## src/rtl/pipeline_pkg.sv

```systemverilog
// -----------------------------------------------------------------------------
// pipeline_pkg
// Shared definitions for the RV32I pipeline stages:
//   XLEN          - datapath / address width
//   RESET_PC      - default first fetch address after reset
//   NOP_INSTR     - bubble encoding (addi x0,x0,0)
//   fetch_state_t - instruction-fetch request FSM states
// -----------------------------------------------------------------------------
package pipeline_pkg;

    localparam int          XLEN      = 32;
    localparam logic [31:0] RESET_PC  = 32'h0000_0000;
    localparam logic [31:0] NOP_INSTR = 32'h0000_0013;

    // ISSUE : request presented to instruction memory
    // WAIT  : request accepted, response pending
    // HOLD  : response captured in the hold buffer during a stall
    // DRAIN : accepted request whose response must be thrown away
    typedef enum logic [1:0] {
        ISSUE = 2'd0,
        WAIT  = 2'd1,
        HOLD  = 2'd2,
        DRAIN = 2'd3
    } fetch_state_t;

endpackage

```

## src/rtl/fetch_stage_chk.sv

```systemverilog
// -----------------------------------------------------------------------------
// fetch_stage_chk
// Protocol checker for the fetch stage: instruction memory must never return
// a response while the fetch FSM has nothing outstanding (ISSUE or HOLD).
// Such a response is ignored by the datapath; this only reports it.
// Ports:
//   clk, rst         - clock, synchronous active-high reset
//   state            - current fetch FSM state
//   imem_resp_valid  - instruction-memory response strobe
// -----------------------------------------------------------------------------
module fetch_stage_chk
    import pipeline_pkg::*;
(
    input logic         clk,
    input logic         rst,
    input fetch_state_t state,
    input logic         imem_resp_valid
);

    // Unsolicited response while nothing is outstanding
    a_no_stray_resp: assert property (
        @(posedge clk) disable iff (rst)
        !(imem_resp_valid && ((state == ISSUE) || (state == HOLD)))
    );

endmodule

```

## src/rtl/ifid_reg.sv

```systemverilog
// -----------------------------------------------------------------------------
// ifid_reg
// IF/ID pipeline register with load, flush-to-bubble and hold controls.
// Priority: rst > flush > load > hold. A flush replaces the instruction with
// the bubble encoding and clears valid; the PC fields are left untouched so
// a bubble still carries the PC of the last real instruction.
// Ports:
//   clk, rst            - clock, synchronous active-high reset
//   load                - capture load_pc/load_pc4/load_instr, valid=1
//   flush               - insert a bubble (NOP_INSTR, valid=0)
//   load_pc, load_pc4   - PC and PC+4 of the incoming instruction
//   load_instr          - incoming instruction word
//   pc, pc4, instr      - registered IF/ID fields
//   valid               - 0 = bubble
// -----------------------------------------------------------------------------
module ifid_reg #(
    parameter int          XLEN      = 32,
    parameter logic [31:0] NOP_INSTR = 32'h0000_0013
) (
    input  logic            clk,
    input  logic            rst,
    input  logic            load,
    input  logic            flush,
    input  logic [XLEN-1:0] load_pc,
    input  logic [XLEN-1:0] load_pc4,
    input  logic [31:0]     load_instr,
    output logic [XLEN-1:0] pc,
    output logic [XLEN-1:0] pc4,
    output logic [31:0]     instr,
    output logic            valid
);

    localparam logic [XLEN-1:0] PC_ZERO  = {XLEN{1'b0}};
    localparam logic [XLEN-1:0] PC4_INIT = {{(XLEN-3){1'b0}}, 3'b100};

    logic [XLEN-1:0] pc_r;
    logic [XLEN-1:0] pc4_r;
    logic [31:0]     instr_r;
    logic            valid_r;

    // Stage register update: reset, bubble insert, load or hold
    always_ff @(posedge clk) begin
        if (rst) begin
            pc_r    <= PC_ZERO;
            pc4_r   <= PC4_INIT;
            instr_r <= NOP_INSTR;
            valid_r <= 1'b0;
        end else if (flush) begin
            instr_r <= NOP_INSTR;
            valid_r <= 1'b0;
        end else if (load) begin
            pc_r    <= load_pc;
            pc4_r   <= load_pc4;
            instr_r <= load_instr;
            valid_r <= 1'b1;
        end else begin
            pc_r    <= pc_r;
            pc4_r   <= pc4_r;
            instr_r <= instr_r;
            valid_r <= valid_r;
        end
    end

    assign pc    = pc_r;
    assign pc4   = pc4_r;
    assign instr = instr_r;
    assign valid = valid_r;

endmodule

```

## src/rtl/fetch_stage.sv

```systemverilog
// -----------------------------------------------------------------------------
// fetch_stage
// Instruction-fetch stage of the 5-stage RV32I pipeline: PC register,
// single-outstanding instruction-memory request FSM, one-entry response hold
// buffer and the IF/ID pipeline register.
// Ports:
//   clk, rst                        - clock, synchronous active-high reset
//   pcwrite, fdwrite                - load-use stall controls (0 = hold)
//   branch_taken, branch_target     - EX-stage redirect (target[1:0] ignored)
//   imem_req_valid/addr/ready       - fetch request handshake
//   imem_resp_valid/data            - one-cycle instruction response
//   ifid_pc, ifid_pc4, ifid_instr   - IF/ID fields for decode
//   ifid_valid                      - 0 = bubble
//   fetch_stall                     - decode advanced but received a bubble
// -----------------------------------------------------------------------------
module fetch_stage
    import pipeline_pkg::*;
#(
    parameter int              XLEN      = pipeline_pkg::XLEN,
    parameter logic [XLEN-1:0] RESET_PC  = pipeline_pkg::RESET_PC,
    parameter logic [31:0]     NOP_INSTR = pipeline_pkg::NOP_INSTR
) (
    input  logic            clk,
    input  logic            rst,
    input  logic            pcwrite,
    input  logic            fdwrite,
    input  logic            branch_taken,
    input  logic [XLEN-1:0] branch_target,
    output logic            imem_req_valid,
    output logic [XLEN-1:0] imem_req_addr,
    input  logic            imem_req_ready,
    input  logic            imem_resp_valid,
    input  logic [31:0]     imem_resp_data,
    output logic [XLEN-1:0] ifid_pc,
    output logic [XLEN-1:0] ifid_pc4,
    output logic [31:0]     ifid_instr,
    output logic            ifid_valid,
    output logic            fetch_stall
);

    localparam logic [XLEN-1:0] PC_STEP = {{(XLEN-3){1'b0}}, 3'b100};

    fetch_state_t    state_r;
    fetch_state_t    state_nxt_s;
    logic [XLEN-1:0] pc_r;
    logic [XLEN-1:0] pc_nxt_s;
    logic [XLEN-1:0] pc_plus4_s;
    logic [31:0]     hold_data_r;
    logic [31:0]     hold_data_nxt_s;
    logic            req_valid_r;
    logic            fetch_stall_r;
    logic            fetch_stall_nxt_s;

    logic            advance_s;
    logic            accept_s;
    logic            deliver_valid_s;
    logic [31:0]     deliver_instr_s;
    logic            ifid_load_s;
    logic            ifid_flush_s;
    logic            unused_tgt_lsb_s;

    // Either stall control low freezes the front end
    assign advance_s  = pcwrite & fdwrite;
    // The request is suppressed for as long as reset is held
    assign imem_req_valid = req_valid_r & ~rst;
    assign imem_req_addr  = pc_r;
    assign accept_s   = imem_req_valid & imem_req_ready;
    assign pc_plus4_s = pc_r + PC_STEP;
    assign fetch_stall = fetch_stall_r;
    assign unused_tgt_lsb_s = ^branch_target[1:0];

    // Instruction available for IF/ID this cycle: the live response in WAIT,
    // or the buffered word in HOLD. pc_r has not moved yet in either case.
    always_comb begin
        deliver_valid_s = 1'b0;
        deliver_instr_s = imem_resp_data;
        case (state_r)
            WAIT: begin
                deliver_valid_s = imem_resp_valid;
                deliver_instr_s = imem_resp_data;
            end
            HOLD: begin
                deliver_valid_s = 1'b1;
                deliver_instr_s = hold_data_r;
            end
            default: begin
                deliver_valid_s = 1'b0;
                deliver_instr_s = imem_resp_data;
            end
        endcase
    end

    // Next-state, PC, hold buffer and IF/ID control decisions
    always_comb begin
        state_nxt_s       = state_r;
        pc_nxt_s          = pc_r;
        hold_data_nxt_s   = hold_data_r;
        ifid_load_s       = 1'b0;
        ifid_flush_s      = 1'b0;
        fetch_stall_nxt_s = 1'b0;
        if (rst) begin
            // An accepted but unanswered request still owes a response,
            // which must be swallowed after reset.
            case (state_r)
                WAIT:    state_nxt_s = imem_resp_valid ? ISSUE : DRAIN;
                DRAIN:   state_nxt_s = imem_resp_valid ? ISSUE : DRAIN;
                default: state_nxt_s = ISSUE;
            endcase
        end else if (branch_taken) begin
            pc_nxt_s        = {branch_target[XLEN-1:2], 2'b00};
            hold_data_nxt_s = NOP_INSTR;
            ifid_flush_s    = 1'b1;
            case (state_r)
                ISSUE:   state_nxt_s = accept_s ? DRAIN : ISSUE;
                WAIT:    state_nxt_s = imem_resp_valid ? ISSUE : DRAIN;
                HOLD:    state_nxt_s = ISSUE;
                DRAIN:   state_nxt_s = imem_resp_valid ? ISSUE : DRAIN;
                default: state_nxt_s = ISSUE;
            endcase
        end else begin
            case (state_r)
                ISSUE: begin
                    state_nxt_s = accept_s ? WAIT : ISSUE;
                end
                WAIT: begin
                    if (imem_resp_valid) begin
                        if (advance_s) begin
                            state_nxt_s = ISSUE;
                        end else begin
                            state_nxt_s     = HOLD;
                            hold_data_nxt_s = imem_resp_data;
                        end
                    end else begin
                        state_nxt_s = WAIT;
                    end
                end
                HOLD: begin
                    if (advance_s) begin
                        state_nxt_s     = ISSUE;
                        hold_data_nxt_s = NOP_INSTR;
                    end else begin
                        state_nxt_s = HOLD;
                    end
                end
                DRAIN: begin
                    state_nxt_s = imem_resp_valid ? ISSUE : DRAIN;
                end
                default: begin
                    state_nxt_s = ISSUE;
                end
            endcase

            if (advance_s) begin
                if (deliver_valid_s) begin
                    ifid_load_s = 1'b1;
                    pc_nxt_s    = pc_plus4_s;
                end else begin
                    ifid_flush_s      = 1'b1;
                    fetch_stall_nxt_s = 1'b1;
                end
            end else begin
                ifid_load_s  = 1'b0;
                ifid_flush_s = 1'b0;
            end
        end
    end

    // Fetch state, PC, hold buffer and registered request/stall flags
    always_ff @(posedge clk) begin
        if (rst) begin
            pc_r          <= RESET_PC;
            hold_data_r   <= NOP_INSTR;
            fetch_stall_r <= 1'b0;
        end else begin
            pc_r          <= pc_nxt_s;
            hold_data_r   <= hold_data_nxt_s;
            fetch_stall_r <= fetch_stall_nxt_s;
        end
        state_r     <= state_nxt_s;
        req_valid_r <= (state_nxt_s == ISSUE);
    end

    ifid_reg #(
        .XLEN      (XLEN),
        .NOP_INSTR (NOP_INSTR)
    ) u_ifid (
        .clk        (clk),
        .rst        (rst),
        .load       (ifid_load_s),
        .flush      (ifid_flush_s),
        .load_pc    (pc_r),
        .load_pc4   (pc_plus4_s),
        .load_instr (deliver_instr_s),
        .pc         (ifid_pc),
        .pc4        (ifid_pc4),
        .instr      (ifid_instr),
        .valid      (ifid_valid)
    );

    fetch_stage_chk u_chk (
        .clk             (clk),
        .rst             (rst),
        .state           (state_r),
        .imem_resp_valid (imem_resp_valid)
    );

endmodule

```

## config.mk

```make
export PLATFORM = ihp-sg13g2
export DESIGN_NAME = fetch_stage
export DESIGN_NICKNAME = d
export VERILOG_FILES = /design/src/rtl/pipeline_pkg.sv /design/src/rtl/fetch_stage_chk.sv /design/src/rtl/ifid_reg.sv /design/src/rtl/fetch_stage.sv
export SDC_FILE = /design/constraint.sdc
export NUM_CORES = 1
export LEC_CHECK = 0
export ABC_CLOCK_PERIOD_IN_PS = 1900
export BUFFER_PORTS_ARGS = -buffer_cell sg13g2_buf_2
export CORE_ASPECT_RATIO = 0.6
export CORE_MARGIN = 20
export CORE_UTILIZATION = 55
export DETAILED_ROUTE_END_ITERATION = 10
export PLACE_DENSITY = 0.88
export SLEW_MARGIN = 30
export SYNTH_ARGS = -nofsm -noshare
export SYNTH_HDL_FRONTEND = slang
export SYNTH_SLANG_ARGS = --single-unit
```

## constraint.sdc

```tcl
create_clock -name clk -period 1.9 [get_ports clk]
set_input_delay 0.19 -clock clk [delete_from_list [all_inputs] [get_ports clk]]
set_output_delay 0.19 -clock clk [all_outputs]
set_load 0.01 [all_outputs]
```

; ---- Yosys cells after proc, flatten, opt, wreduce, memory -nomap -nowiden
; Cells that the tools add are included.
[classes]
bitwise_logic = 5
n_reduce_logical = 12
muxes = 27
add_sub_neg = 1
n_eq_ne = 6
[op_table]
columns = operator, n
row1 = 2-to-1 mux 32 bit, 7
row2 = one-hot mux 32 bit (2 select lines), 1
row3 = adder 32 x 3 -> 32 bit (second input constant), 1
row4 = 2-to-1 mux 2 bit, 7
row5 = 2-to-1 mux 1 bit, 9
row6 = one-hot mux 2 bit (4 select lines), 1
row7 = != test 2 bit (second input constant), 3
row8 = one-hot mux 2 bit (3 select lines), 1
row9 = AND reduction 2 bit, 3
row10 = nonzero test 2 bit, 3
row11 = OR reduction 2 bit, 3
row12 = equality test 2 bit (second input constant), 2
row13 = logical NOT 2 bit, 2
row14 = AND reduction 4 bit, 1
row15 = AND 1 bit, 3
row16 = equality test 2 x 1 -> 1 bit (second input constant), 1
row17 = NOT 1 bit, 2
row18 = one-hot mux 1 bit (2 select lines), 1
[totals]
word_cells = 61
in_bits = 71
output_inout_bits = 131
register_bits = 165

; ---- Longest topological paths before layout
; Gate-level depths: netlist of the first run.
[logic_depth]
word_depth = 8
depth_mapped = 8
depth_no_buf = 5

; ---- By module
; Synthesis of the first run repeated with hierarchy kept, for this count alone.
[unflattened]
hier_cells = 893
hier_area_um2 = 16105.3
[by_module_without_submodules]
columns = module, instances, cells_per_inst, seq_area_each_um2, area_per_inst_um2
row1 = ifid_reg, 1, 419, 4751.9, 8437.0
row2 = fetch_stage, 1, 474, 3233.3, 7668.4

; ---- Least setup slack after synthesis of the first run
; No wires, ideal clock.
[synth_timing]
path_kind = reg2reg
start = register pc_r[4] (netlist: imem_req_addr[4])
end = register pc_r[29] (netlist: imem_req_addr[29])
synth_period_minus_slack_ns = 1.401
path_stages_with_launch = 8
setup_slack_ns = 0.499
arrival_ns = 1.279
setup_ns = 0.122
path_buffers = 2
required_time_ns = 1.778
cell_sequence = dfrbpq_1 -> buf_8 -> nand4_1 -> or2_1 -> buf_8 -> nor4_2 -> mux2_1 -> nand2b_1
[synth_via]
elab_chain_cells = 4
[synth_rtl]
columns = item, line_no
row1 = start: declaration, fetch_stage.sv:45  ; logic [XLEN-1:0] pc_r;
row2 = start signal: assignment, fetch_stage.sv:175  ; pc_r <= pc_nxt_s;
row3 = adder 32 x 3 -> 32 bit, fetch_stage.sv:68  ; assign pc_plus4_s = pc_r + PC_STEP;
row4 = 2-to-1 mux 32 bit, fetch_stage.sv:154  ; if (deliver_valid_s) begin
row5 = 2-to-1 mux 32 bit, fetch_stage.sv:153  ; if (advance_s) begin
row6 = 2-to-1 mux 32 bit, fetch_stage.sv:109  ; end else if (branch_taken) begin
; Every way passes these cells. The select of a mux whose other input is x is not followed.
; A chain may end at the register's enable or synchronous reset.

; ---- Worst setup path in the final report of the first run
[layout_timing]
start = register state_r[0]
end = register pc_r[10] (netlist: imem_req_addr[10])
[layout_via]
elab_chain_cells = 4
elab_cells_between_ends = 5
classes_between = eq/ne (2) / mux (1) / reduce/logical (2)
[layout_rtl]
columns = item, line_no
row1 = start: declaration, fetch_stage.sv:43  ; fetch_state_t state_r;
row2 = start signal: assignment, fetch_stage.sv:179  ; state_r <= state_nxt_s;
row3 = equality test 2 bit or equality test 2 x 1 -> 1 bit (tied branches), fetch_stage.sv:77  ; case (state_r)
row4 = one-hot mux 1 bit (2 select lines) *, fetch_stage.sv:77
row5 = nonzero test 2 bit (no line) *, --
row6 = AND reduction 2 bit (no line) *, --
; Every way passes the cells marked *; elsewhere a longest branch is shown, timed or not.

==> results.cfg, run 1 <==
[sta]
drv_fanout = 1
fmax_mhz = 566
finalHoldViolCount = 0
relSlewSlack = 0.834
skew_ns = 0.00898
tightest_slew_ns = 0.416
setup_tns_ns = 0
finalSetupViolCount = 0
finalCriticalPeriod_ns = 1.77
period_share = 0.930
maxSlewViolCount = 0
rsz0062_at_grt = no

[logic_synthesis]
ys_warn_count = 1
yosysTopAreaCell = dfrbpq_1
synth.top_cell.area_share = 0.529
synth-seq-cells = 159
yosys.area_share.simple = 0.214
synth_most_common_cell = dfrbpq_1
synth_cells = 892
synth_mux_area_frac = 0.0468
yosys-top-cells-count = dfrbpq_1 (159), nand2_1 (144), a21oi_1 (103)
synth_comb_area_leader = simple AND/OR/NAND/NOR gates
ys_top_cells_by_area = dfrbpq_1 (53%), nand2_1 (7.1%), a21oi_1 (6.3%)
avgSynthCellArea_um2 = 16.5
synthesis.area_um2 = 14700
synth-xor-area-share = 0.0434
yosysSeqAreaShare = 0.529
yosys_most_used_dff = dfrbpq_1
synth_compound_area_frac = 0.109
yosysUniqueCellTypes = 32

[critical_path]
path_max_fanout = 7
slowest_delay_ns = 0.40
worst-setup-path-type = register to register
crit_top_cell = buf_1
cp.required_ns = 2.15
ff2ff_path_depth = 8
cp_num_buf_inv = 3
critical-path-top-delay-family = buffers and inverters
worstReg2RegStart = state_r[0]
cp-end-kind = register
cp.arrival_ns = 2.01
crit_path_top_delay_cell = dlygate4sd3_1
r2r_slack_ns = 0.13
crit_path_start_kind = register
crit_chain = nand2b_2 > a21o_2 > buf_1 > buf_1 > nor3_1 > nor2_1 > a221oi_1 > dlygate4sd3_1
r2r_end = imem_req_addr[10]

[floorplanning]
fp.dieH_um = 167
initial_core_util = 0.578
pin_count = 202
die_x_um = 251
row_count = 32
core_area_um2 = 25500
die_area_um2 = 41900
tap_cells = 0

[clock_tree]
clock_latency_ns = 0.37
numCtsBuffers = 49
clockBufferDepth = 3
root_buffer = buf_8
clk_pin_slew_worst_paths_ns = 0.03
cts_tree = built
clock-sinks = 159
htree_num_levels = 5

[pwr]
p_per_area_nw_per_um2 = 463
ir_drop_v = 0.0103
p_leak_nw = 512

[cells_and_area]
design_area_um2 = 19300
drive_above_1_share = 0.192
n_fill_cell = 1093
nNetsFinal = 1387
num_antenna_cells = 0
syn2layout_area_growth_pct = 31.4

[worst_hold_path]
hold_start = imem_resp_data[5]
min_to = hold_data_r[5]
hp-class = primary input to register
worstHoldPathCells = 3

[route]
drtIter0Drc = 449
route.antenna.remaining_nets = 0
via_count = 7656
drc_errors = 0
wl_per_cell_um = 28.4
drt_pass1_iterations = 5
via_per_inst = 5.82
drt-total-wl_um = 37300

[global_routing]
track_usage = 0.116
overflow = 0
grt_antenna_before_repair = 0
grt_pass1_wl_um = 56100
grt_max_degree = 17
grt_pass1_vias = 7623

[outcome]
status = finished, violations left
violations = max-fanout violations

[placement]
dp_hpwl_um = 29300
portBuffers = 193
gp_congestion = 0.528
placed_area_um2 = 17600

[job]
max_cap_viol_count = 0
-- metal layers --
layer / wire, um / share of wire / global-route usage
Metal2: 18900 / 0.51 / 0.284
Metal4: 1940 / 0.052 / 0.00329
Metal5: 36 / 0.00096 / 0
Metal3: 16400 / 0.44 / 0.188
-- where the power goes --
part           internal, mW  total (mW)  switching, mW
Combinational         0.260       0.646          0.386
Sequential             4.62        4.68         0.0625
Clock                  2.50        3.63           1.14
Total                  7.37        8.96           1.58
-- state kept, by name (all words and copies together) (netlist names) --
register / flops
u_ifid.instr: 32
req_valid_r: 1
hold_data_r: 32
state_r: 2
fetch_stall: 1
u_ifid.pc4: 30
imem_req_addr: 30
u_ifid.pc: 30
u_ifid.valid: 1
-- repair_timing --
item,4_1_cts,5_1_grt
endpoints found under the hold margin,13,0
gates resized for setup,0,2
hold buffers,14,0
endpoints found under the setup margin,0,1
setup buffers,0,1
-- placed cells by master (no fill, tap or decap) --
cell type,count
buf_2,195
dfrbpq_1,159
tiehi,159
nand2_1,144
a21oi_1,103
buf_1,96
nand3_1,65
nor2_1,56
o21ai_1,53
mux2_1,38
buf_8,33
nor3_1,29
xnor2_1,26
nand4_1,19
xor2_1,18
buf_16,16
dlygate4sd3_1,14
inv_1,13
or2_1,13
a22oi_1,9
nor2b_1,7
nor4_1,7
and2_1,6
and3_1,6
tielo,6
and4_1,4
nand3b_1,3
a221oi_1,3
a21o_1,3
nand2b_1,3
nor4_2,3
nor2_2,2
nand2b_2,1
a21o_2,1
nor3_2,1
or4_1,1
-- per-stage QoR --
stage               total power, mW  hold WS, ns   util  worst slack [ns]  instances
finish                         8.96       0.0185  0.759             0.133       1315
CTS                            8.96     0.000896  0.759             0.122       1314
detailed placement             5.32        0.278  0.690             0.229       1250
global placement               5.30        0.273  0.690             0.306       1250
floorplan                      5.09        0.273      -             0.499       1055
global route                   9.19      0.00486  0.759            0.0581       1315
-- cells by family (layout without fill, tap and decap cells) --
| kind of cell | count (synthesis) | count (layout) |
|---|---|---|
| buf+inv | 107 | 367 |
| simple gates | 370 | 370 |
| mux | 38 | 38 |
| other cells | 2 | 165 |
| compound gates | 172 | 172 |
| flops | 159 | 159 |
| xor+xnor | 44 | 44 |
-- cell type report --
cell class	instances	area (um2)	area share
sequential	159	7790	0.403
multi-input combinational	624	6090	0.315
inverter	12	65.3	0.00338
timing repair buffer	305	2690	0.139
tie	165	1200	0.0619
clock buffer	49	1500	0.0777
clock inverter	1	5.44	0.000281
-- worst min-delay path, delay by kind of cell --
kind | cells | cell delay [ns]
compound gates | 1 | 0.05
buf+inv | 1 | 0.06
simple gates | 1 | 0.03
-- how the worst max path moves through the flow --
stage / startpoint / endpoint / slack, ns / cells after the start
final: state_r[0] / imem_req_addr[10] / 0.13 / 8
after floorplan: imem_req_addr[4] / imem_req_addr[29] / 0.50 / 7
after global placement: state_r[0] / u_ifid.instr[24] / 0.31 / 8
after detailed placement: imem_req_addr[3] / imem_req_addr[29] / 0.23 / 5
after global routing: state_r[0] / imem_req_addr[10] / 0.06 / 8
after CTS: state_r[0] / imem_req_addr[10] / 0.12 / 8
Power figures use the tool's default switching activity.
==> run 2: changes to the inputs <==
--- a/config.mk
+++ b/config.mk
@@ -5,13 +5,14 @@
 export SDC_FILE = /design/constraint.sdc
 export NUM_CORES = 1
 export LEC_CHECK = 0
-export ABC_CLOCK_PERIOD_IN_PS = 1900
+export ABC_CLOCK_PERIOD_IN_PS = 1600
 export BUFFER_PORTS_ARGS = -buffer_cell sg13g2_buf_2
+export CAP_MARGIN = 20
 export CORE_ASPECT_RATIO = 0.6
 export CORE_MARGIN = 20
-export CORE_UTILIZATION = 55
+export CORE_UTILIZATION = 50
 export DETAILED_ROUTE_END_ITERATION = 10
-export PLACE_DENSITY = 0.88
+export PLACE_DENSITY = 0.85
 export SLEW_MARGIN = 30
 export SYNTH_ARGS = -nofsm -noshare
 export SYNTH_HDL_FRONTEND = slang
==> constraint.sdc (replaced) <==
create_clock -name clk -period 1.6 [get_ports clk]
set_input_delay 0.16 -clock clk [delete_from_list [all_inputs] [get_ports clk]]
set_output_delay 0.16 -clock clk [all_outputs]
set_load 0.01 [all_outputs]
==> run 2 against run 1 <==
The flow still finishes with violations (max-fanout violations). Total power increased by 20%. Non-clock buffer count up 55. Sequential cell count stayed put. Die area up 8.0%. Final cell count is 4.2% higher. Clock-buffer cell count is the same. Critical path depth shrank 1. Clock power rose by 19%. Global-route usage shrank 0.21 points. Sequential share of layout area decreased by 1.6 points. Wire length grew 6.7%. Hold slack gained 0.0023 ns. Largest power group unchanged.
==> results.cfg, run 2 (synthesized netlist as in run 1, its figures left out) <==
[cells_and_area]
syn2layout_area_growth_pct = 36.6
drive_above_1_share = 0.193
stdcell_count = 1370
final_common_cell = buf_2
final_cell_mix = buf_2 (203), dfrbpq_1 (159), tiehi (159)
fin_util = 0.708
nNetsFinal = 1442
design_area_um2 = 20100
num_antenna_cells = 0

[sta]
maxSlewViolCount = 0
finalCriticalPeriod_ns = 1.53
drv_fanout = 1
fmax_mhz = 655
rsz0062_at_grt = no
period_share = 0.954
layout_setup_ws_ns = 0.0736
relSlewSlack = 0.837
finalSetupViolCount = 0
finalHoldViolCount = 0
holdWs_ns = 0.0208
tightest_slew_ns = 0.408
skew_ns = 0.0107
setup_tns_ns = 0

[outcome]
status = finished, violations left
violations = max-fanout violations

[clock_tree]
clockBufferDepth = 3
clock-sinks = 159
numCtsBuffers = 49
clock_latency_ns = 0.36
clk_pin_slew_worst_paths_ns = 0.03
cts_tree = built
htree_num_levels = 5
root_buffer = buf_8

[floorplanning]
pin_count = 202
initial_core_util = 0.518
row_count = 34
die_area_um2 = 45200
core_area_um2 = 28400
tap_cells = 0
die_x_um = 262
fp.dieH_um = 173

[critical_path]
slowest_delay_ns = 0.26
path_max_fanout = 8
crit_chain = nand3b_1 > a21o_1 > buf_2 > buf_1 > nor3_1 > nor2_1 > a221oi_1
cp.required_ns = 1.81
critical-path-top-delay-family = compound AO/OA/AOI/OAI gates
worst-setup-path-type = register to register
cp_num_buf_inv = 2
crit_path_start_kind = register
cp.arrival_ns = 1.74
crit_path_top_delay_cell = a21o_1
cp-end-kind = register

[global_routing]
grt_antenna_before_repair = 0
grt_pass1_wl_um = 59500
track_usage = 0.114
overflow = 0
grt_max_degree = 17
grt_pass1_vias = 7969

[pwr]
p_per_area_nw_per_um2 = 533
ir_drop_v = 0.0151
p_leak_nw = 661
total_power_mw = 10.7

[placement]
dp_hpwl_um = 29300
pre_cts_slack_ns = 0.0752
placed_area_um2 = 17800
dp_cells = 1267
portBuffers = 193
gp_congestion = 0.535

[route]
drc_errors = 0
drt-total-wl_um = 39800
metal2_length_um = 20000
via_per_inst = 5.82
wl_per_cell_um = 29.1
wl_metal4_um = 2730
route.antenna.remaining_nets = 0
drtIter0Drc = 477
dr_wl_metal3_um = 17100
via_count = 7976
drt_pass1_iterations = 4

[job]
max_cap_viol_count = 0

[worst_hold_path]
hp-class = primary input to register
run 2: worst paths after layout:
kind / from / endpoint / slack, ns / cells after the start
max: state_r[0] / imem_req_addr[10] / 0.07 / 7
max reg2reg: state_r[0] / imem_req_addr[10] / 0.07 / 7
min reg2reg: u_ifid.pc4[8] / u_ifid.pc4[8] / 0.29 / 2
min: branch_target[7] / imem_req_addr[7] / 0.02 / 3
run 2: repair_timing:
| action | CTS | global route |
|---|---|---|
| hold buffers | 49 | 0 |
| gates resized for setup | 0 | 2 |
| hold endpoints to repair | 49 | 0 |
| setup buffers | 0 | 4 |
| setup endpoints to repair | 0 | 21 |
run 2: routing by layer:
metal   share of wire  vias to the layer above  global-route usage
Metal1              -                     3948                   -
Metal2           0.50                     3632               0.285
Metal3           0.43                      390               0.178
Metal4          0.069                        6             0.00570
Metal5         0.0012                        -                   0
run 2: final cells by class:
type                            count  area, um2
Clock buffer                       49       1500
Clock inverter                      1       5.44
Fill cell                        1293       8310
Inverter                           12       65.3
Multi-Input combinational cell    624       6090
Sequential cell                   159       7790
Tie cell                          165       1200
Timing Repair Buffer              360       3470
run 2: worst register-to-register path: cells and delay by family (launching register included):
family          cells  stage delay [ns]
compound gates      2             0.43
buf+inv             2             0.32
flops               1             0.22
simple gates        3             0.41
run 2: power breakdown:
group	switching, mW	internal, mW	total, mW
registers	0.0646	5.49	5.55
logic	0.492	0.369	0.861
clock network	1.36	2.96	4.32
==> run 3: changes to the inputs <==
--- a/config.mk
+++ b/config.mk
@@ -5,14 +5,15 @@
 export SDC_FILE = /design/constraint.sdc
 export NUM_CORES = 1
 export LEC_CHECK = 0
+export ABC_AREA = 1
 export ABC_CLOCK_PERIOD_IN_PS = 1600
 export BUFFER_PORTS_ARGS = -buffer_cell sg13g2_buf_2
 export CAP_MARGIN = 20
 export CORE_ASPECT_RATIO = 0.6
 export CORE_MARGIN = 20
-export CORE_UTILIZATION = 50
+export CORE_UTILIZATION = 48
 export DETAILED_ROUTE_END_ITERATION = 10
-export PLACE_DENSITY = 0.85
+export PLACE_DENSITY = 0.84
 export SLEW_MARGIN = 30
 export SYNTH_ARGS = -nofsm -noshare
 export SYNTH_HDL_FRONTEND = slang
==> run 3 against run 2 <==
First-iteration DRC count down 25%. Register-to-register slack worse by 0.20 ns. The flow finishes with violations (max-fanout violations, negative setup slack). Hold slack improved by 0.0021 ns. Largest cell class unchanged. Global-route usage is 1.2 points lower. Highest routed layer is now Metal4.
==> results.cfg, run 3 <==
[outcome]
status = finished, violations left
violations = max-fanout violations, negative setup slack

[clock_tree]
cts_tree = built
htree_num_levels = 5
root_buffer = buf_8
clockBufferDepth = 3
clock_latency_ns = 0.36
clock-sinks = 159
numCtsBuffers = 49
clk_pin_slew_worst_paths_ns = 0.03

[global_routing]
grt_antenna_before_repair = 0
grt_max_degree = 17
grt_pass1_wl_um = 50800
track_usage = 0.102
overflow = 0
grt_pass1_vias = 7333

[cells_and_area]
final_cell_mix = buf_2 (203), tiehi (159), dfrbpq_1 (155)
n_fill_cell = 1235
num_antenna_cells = 0
design_area_um2 = 18700
nNetsFinal = 1390
drive_above_1_share = 0.213
stdcell_count = 1318
final_common_cell = buf_2
syn2layout_area_growth_pct = 41.8

[floorplanning]
initial_core_util = 0.494
fp.dieH_um = 168
core_area_um2 = 26600
row_count = 33
die_x_um = 254
die_area_um2 = 42700
pin_count = 202
tap_cells = 0

[pwr]
comb_power_share = 0.065
p_per_area_nw_per_um2 = 565
p_switching_mw = 1.82
seqPwrFrac = 0.528
p_int_mw = 8.74
ir_drop_v = 0.00840
p_leak_nw = 632
power_frac_clock = 0.407
switching_share = 0.173

[route]
drc_errors = 0
via_per_inst = 5.31
route.antenna.remaining_nets = 0
drtIter0Drc = 356
wl_per_cell_um = 25.5
drt_pass1_iterations = 4
via_count = 7000
drt-total-wl_um = 33600

[critical_path]
r2r_end = imem_req_addr[28]
r2r_slack_ns = -0.12
cp-startpoint = imem_req_addr[6]
worstReg2RegStart = imem_req_addr[6]
ff2ff_path_depth = 11
crit_path_top_delay_cell = dfrbpq_1
slowest_delay_ns = 0.23
crit_top_cell = nor3_2
path_max_fanout = 5
crit_chain = inv_1 > nor3_2 > nand4_1 > nor3_2 > nand4_1 > buf_4 > nor3_2 > buf_1 > nand2_2 > xnor2_1 > o21ai_1
cp-end-kind = register
critical-path-top-delay-family = simple AND/OR/NAND/NOR gates
crit_path_start_kind = register
cp.arrival_ns = 1.96
worst-setup-path-type = register to register
cp.required_ns = 1.83
cp_num_buf_inv = 3

[worst_hold_path]
worstHoldPathCells = 3
hp-class = primary input to register
min_to = hold_data_r[0]
hold_start = imem_resp_data[0]

[sta]
finalCriticalPeriod_ns = 1.72
holdWs_ns = 0.0229
skew_ns = 0.00714
drv_fanout = 1
layout_setup_ws_ns = -0.125
period_share = 1.08
setup_tns_ns = -1.61
finalSetupViolCount = 22
rsz0062_at_grt = yes
tightest_slew_ns = 0.302
maxSlewViolCount = 0
fmax_mhz = 580
finalHoldViolCount = 0
relSlewSlack = 0.880

[logic_synthesis]
yosys_most_used_dff = dfrbpq_1
yosys-top-cells-count = dfrbpq_1 (159), o21ai_1 (148), nand2_1 (129)
yosysUniqueCellTypes = 23
synth_compound_area_frac = 0.192
synth_cells = 811
synth.top_cell.area_share = 0.591
yosys.area_share.simple = 0.145
synth_most_common_cell = dfrbpq_1
synthesis.area_um2 = 13200
yosysTopAreaCell = dfrbpq_1
synth-seq-cells = 159
synth_mux_area_frac = 0
synth-xor-area-share = 0.00331
yosysSeqAreaShare = 0.591
ys_top_cells_by_area = dfrbpq_1 (59%), o21ai_1 (10%), nand2_1 (7.1%)
avgSynthCellArea_um2 = 16.2
ys_warn_count = 1
synth_comb_area_leader = compound AO/OA/AOI/OAI gates

[job]
max_cap_viol_count = 0

[placement]
pre_cts_slack_ns = -0.0399
portBuffers = 193
gp_congestion = 0.550
dp_cells = 1217
placed_area_um2 = 16500
dp_hpwl_um = 25800
run 3: cell types whose count changed after synthesis, sizes merged, moves of 14 or more:
cell and change:
o21ai +95, inv +76, nand3 -46, buf -40
mux2 -38, nor2 -33, xnor2 -23, a22oi +20
nor3 -19, xor2 -18, and2 +15, nand2 -15
a21oi -14
run 3: power by group through the flow:
| stage | logic, mW | registers (mW) | clock network (mW) |
|---|---|---|---|
| after floorplan | 0.355 | 5.61 | 0 |
| after global routing | 0.772 | 5.58 | 4.52 |
| after detailed placement | 0.635 | 5.61 | 0 |
| final | 0.689 | 5.58 | 4.30 |
| after CTS | 0.676 | 5.57 | 4.32 |
| after global placement | 0.618 | 5.61 | 0 |
run 3: cells by family (layout without fill, tap and decap cells):
kind of cell / count (synthesis) / count (layout)
compound gates: 271 / 271
xor+xnor: 3 / 3
buf+inv: 143 / 487
flops: 159 / 159
other cells: 2 / 165
simple gates: 233 / 233
run 3: worst max-delay path by stage:
stage | to | cells after the start
2_1_floorplan | imem_req_addr[25] | 10
3_3_place_gp | u_ifid.pc4[25] | 11
3_5_place_dp | u_ifid.pc4[27] | 12
4_1_cts | imem_req_addr[30] | 11
5_1_grt | imem_req_addr[28] | 11
6_report | imem_req_addr[28] | 11
run 3: worst register-to-register path, stage by stage, from the launching register on:
cell	delay, ns
dfrbpq_1	0.23
inv_1	0.09
nor3_2	0.12
nand4_1	0.17
nor3_2	0.20
nand4_1	0.13
buf_4	0.12
nor3_2	0.15
buf_1	0.13
nand2_2	0.06
xnor2_1	0.11
o21ai_1	0.09
run 3: layout make-up:
cell class              count  area [um2]  share of cell area
clock buffers              49        1500              0.0805
tie cells                 165        1200              0.0641
repair buffers            349        3170               0.170
clock inverters             1        5.44            0.000291
flip-flops and latches    159        7800               0.417
inverters                  88         488              0.0261
multi-input cells         507        4520               0.242
run 3: timing repair:
item,4_1_cts,5_1_grt
pin swaps,5,9
resized for setup,11,12
hold buffers,22,1
setup buffers,23,11
cloned,0,0
setup endpoints to repair,18,50
endpoints found under the hold margin,22,1
run 3: layer usage:
layer | GRT usage | vias up | routed length, um
Metal1 | - | 3687 | -
Metal2 | 0.247 | 3100 | 17100
Metal3 | 0.167 | 213 | 15100
Metal4 | 0.00504 | 0 | 1430
Metal5 | 0 | - | 0
run 3: through the flow:
| stage | power [mW] | utilization |
|---|---|---|
| global placement | 6.23 | 0.620 |
| finish | 10.6 | 0.701 |
| floorplan | 5.97 | - |
| detailed placement | 6.25 | 0.620 |
| CTS | 10.6 | 0.698 |
| global route | 10.9 | 0.701 |
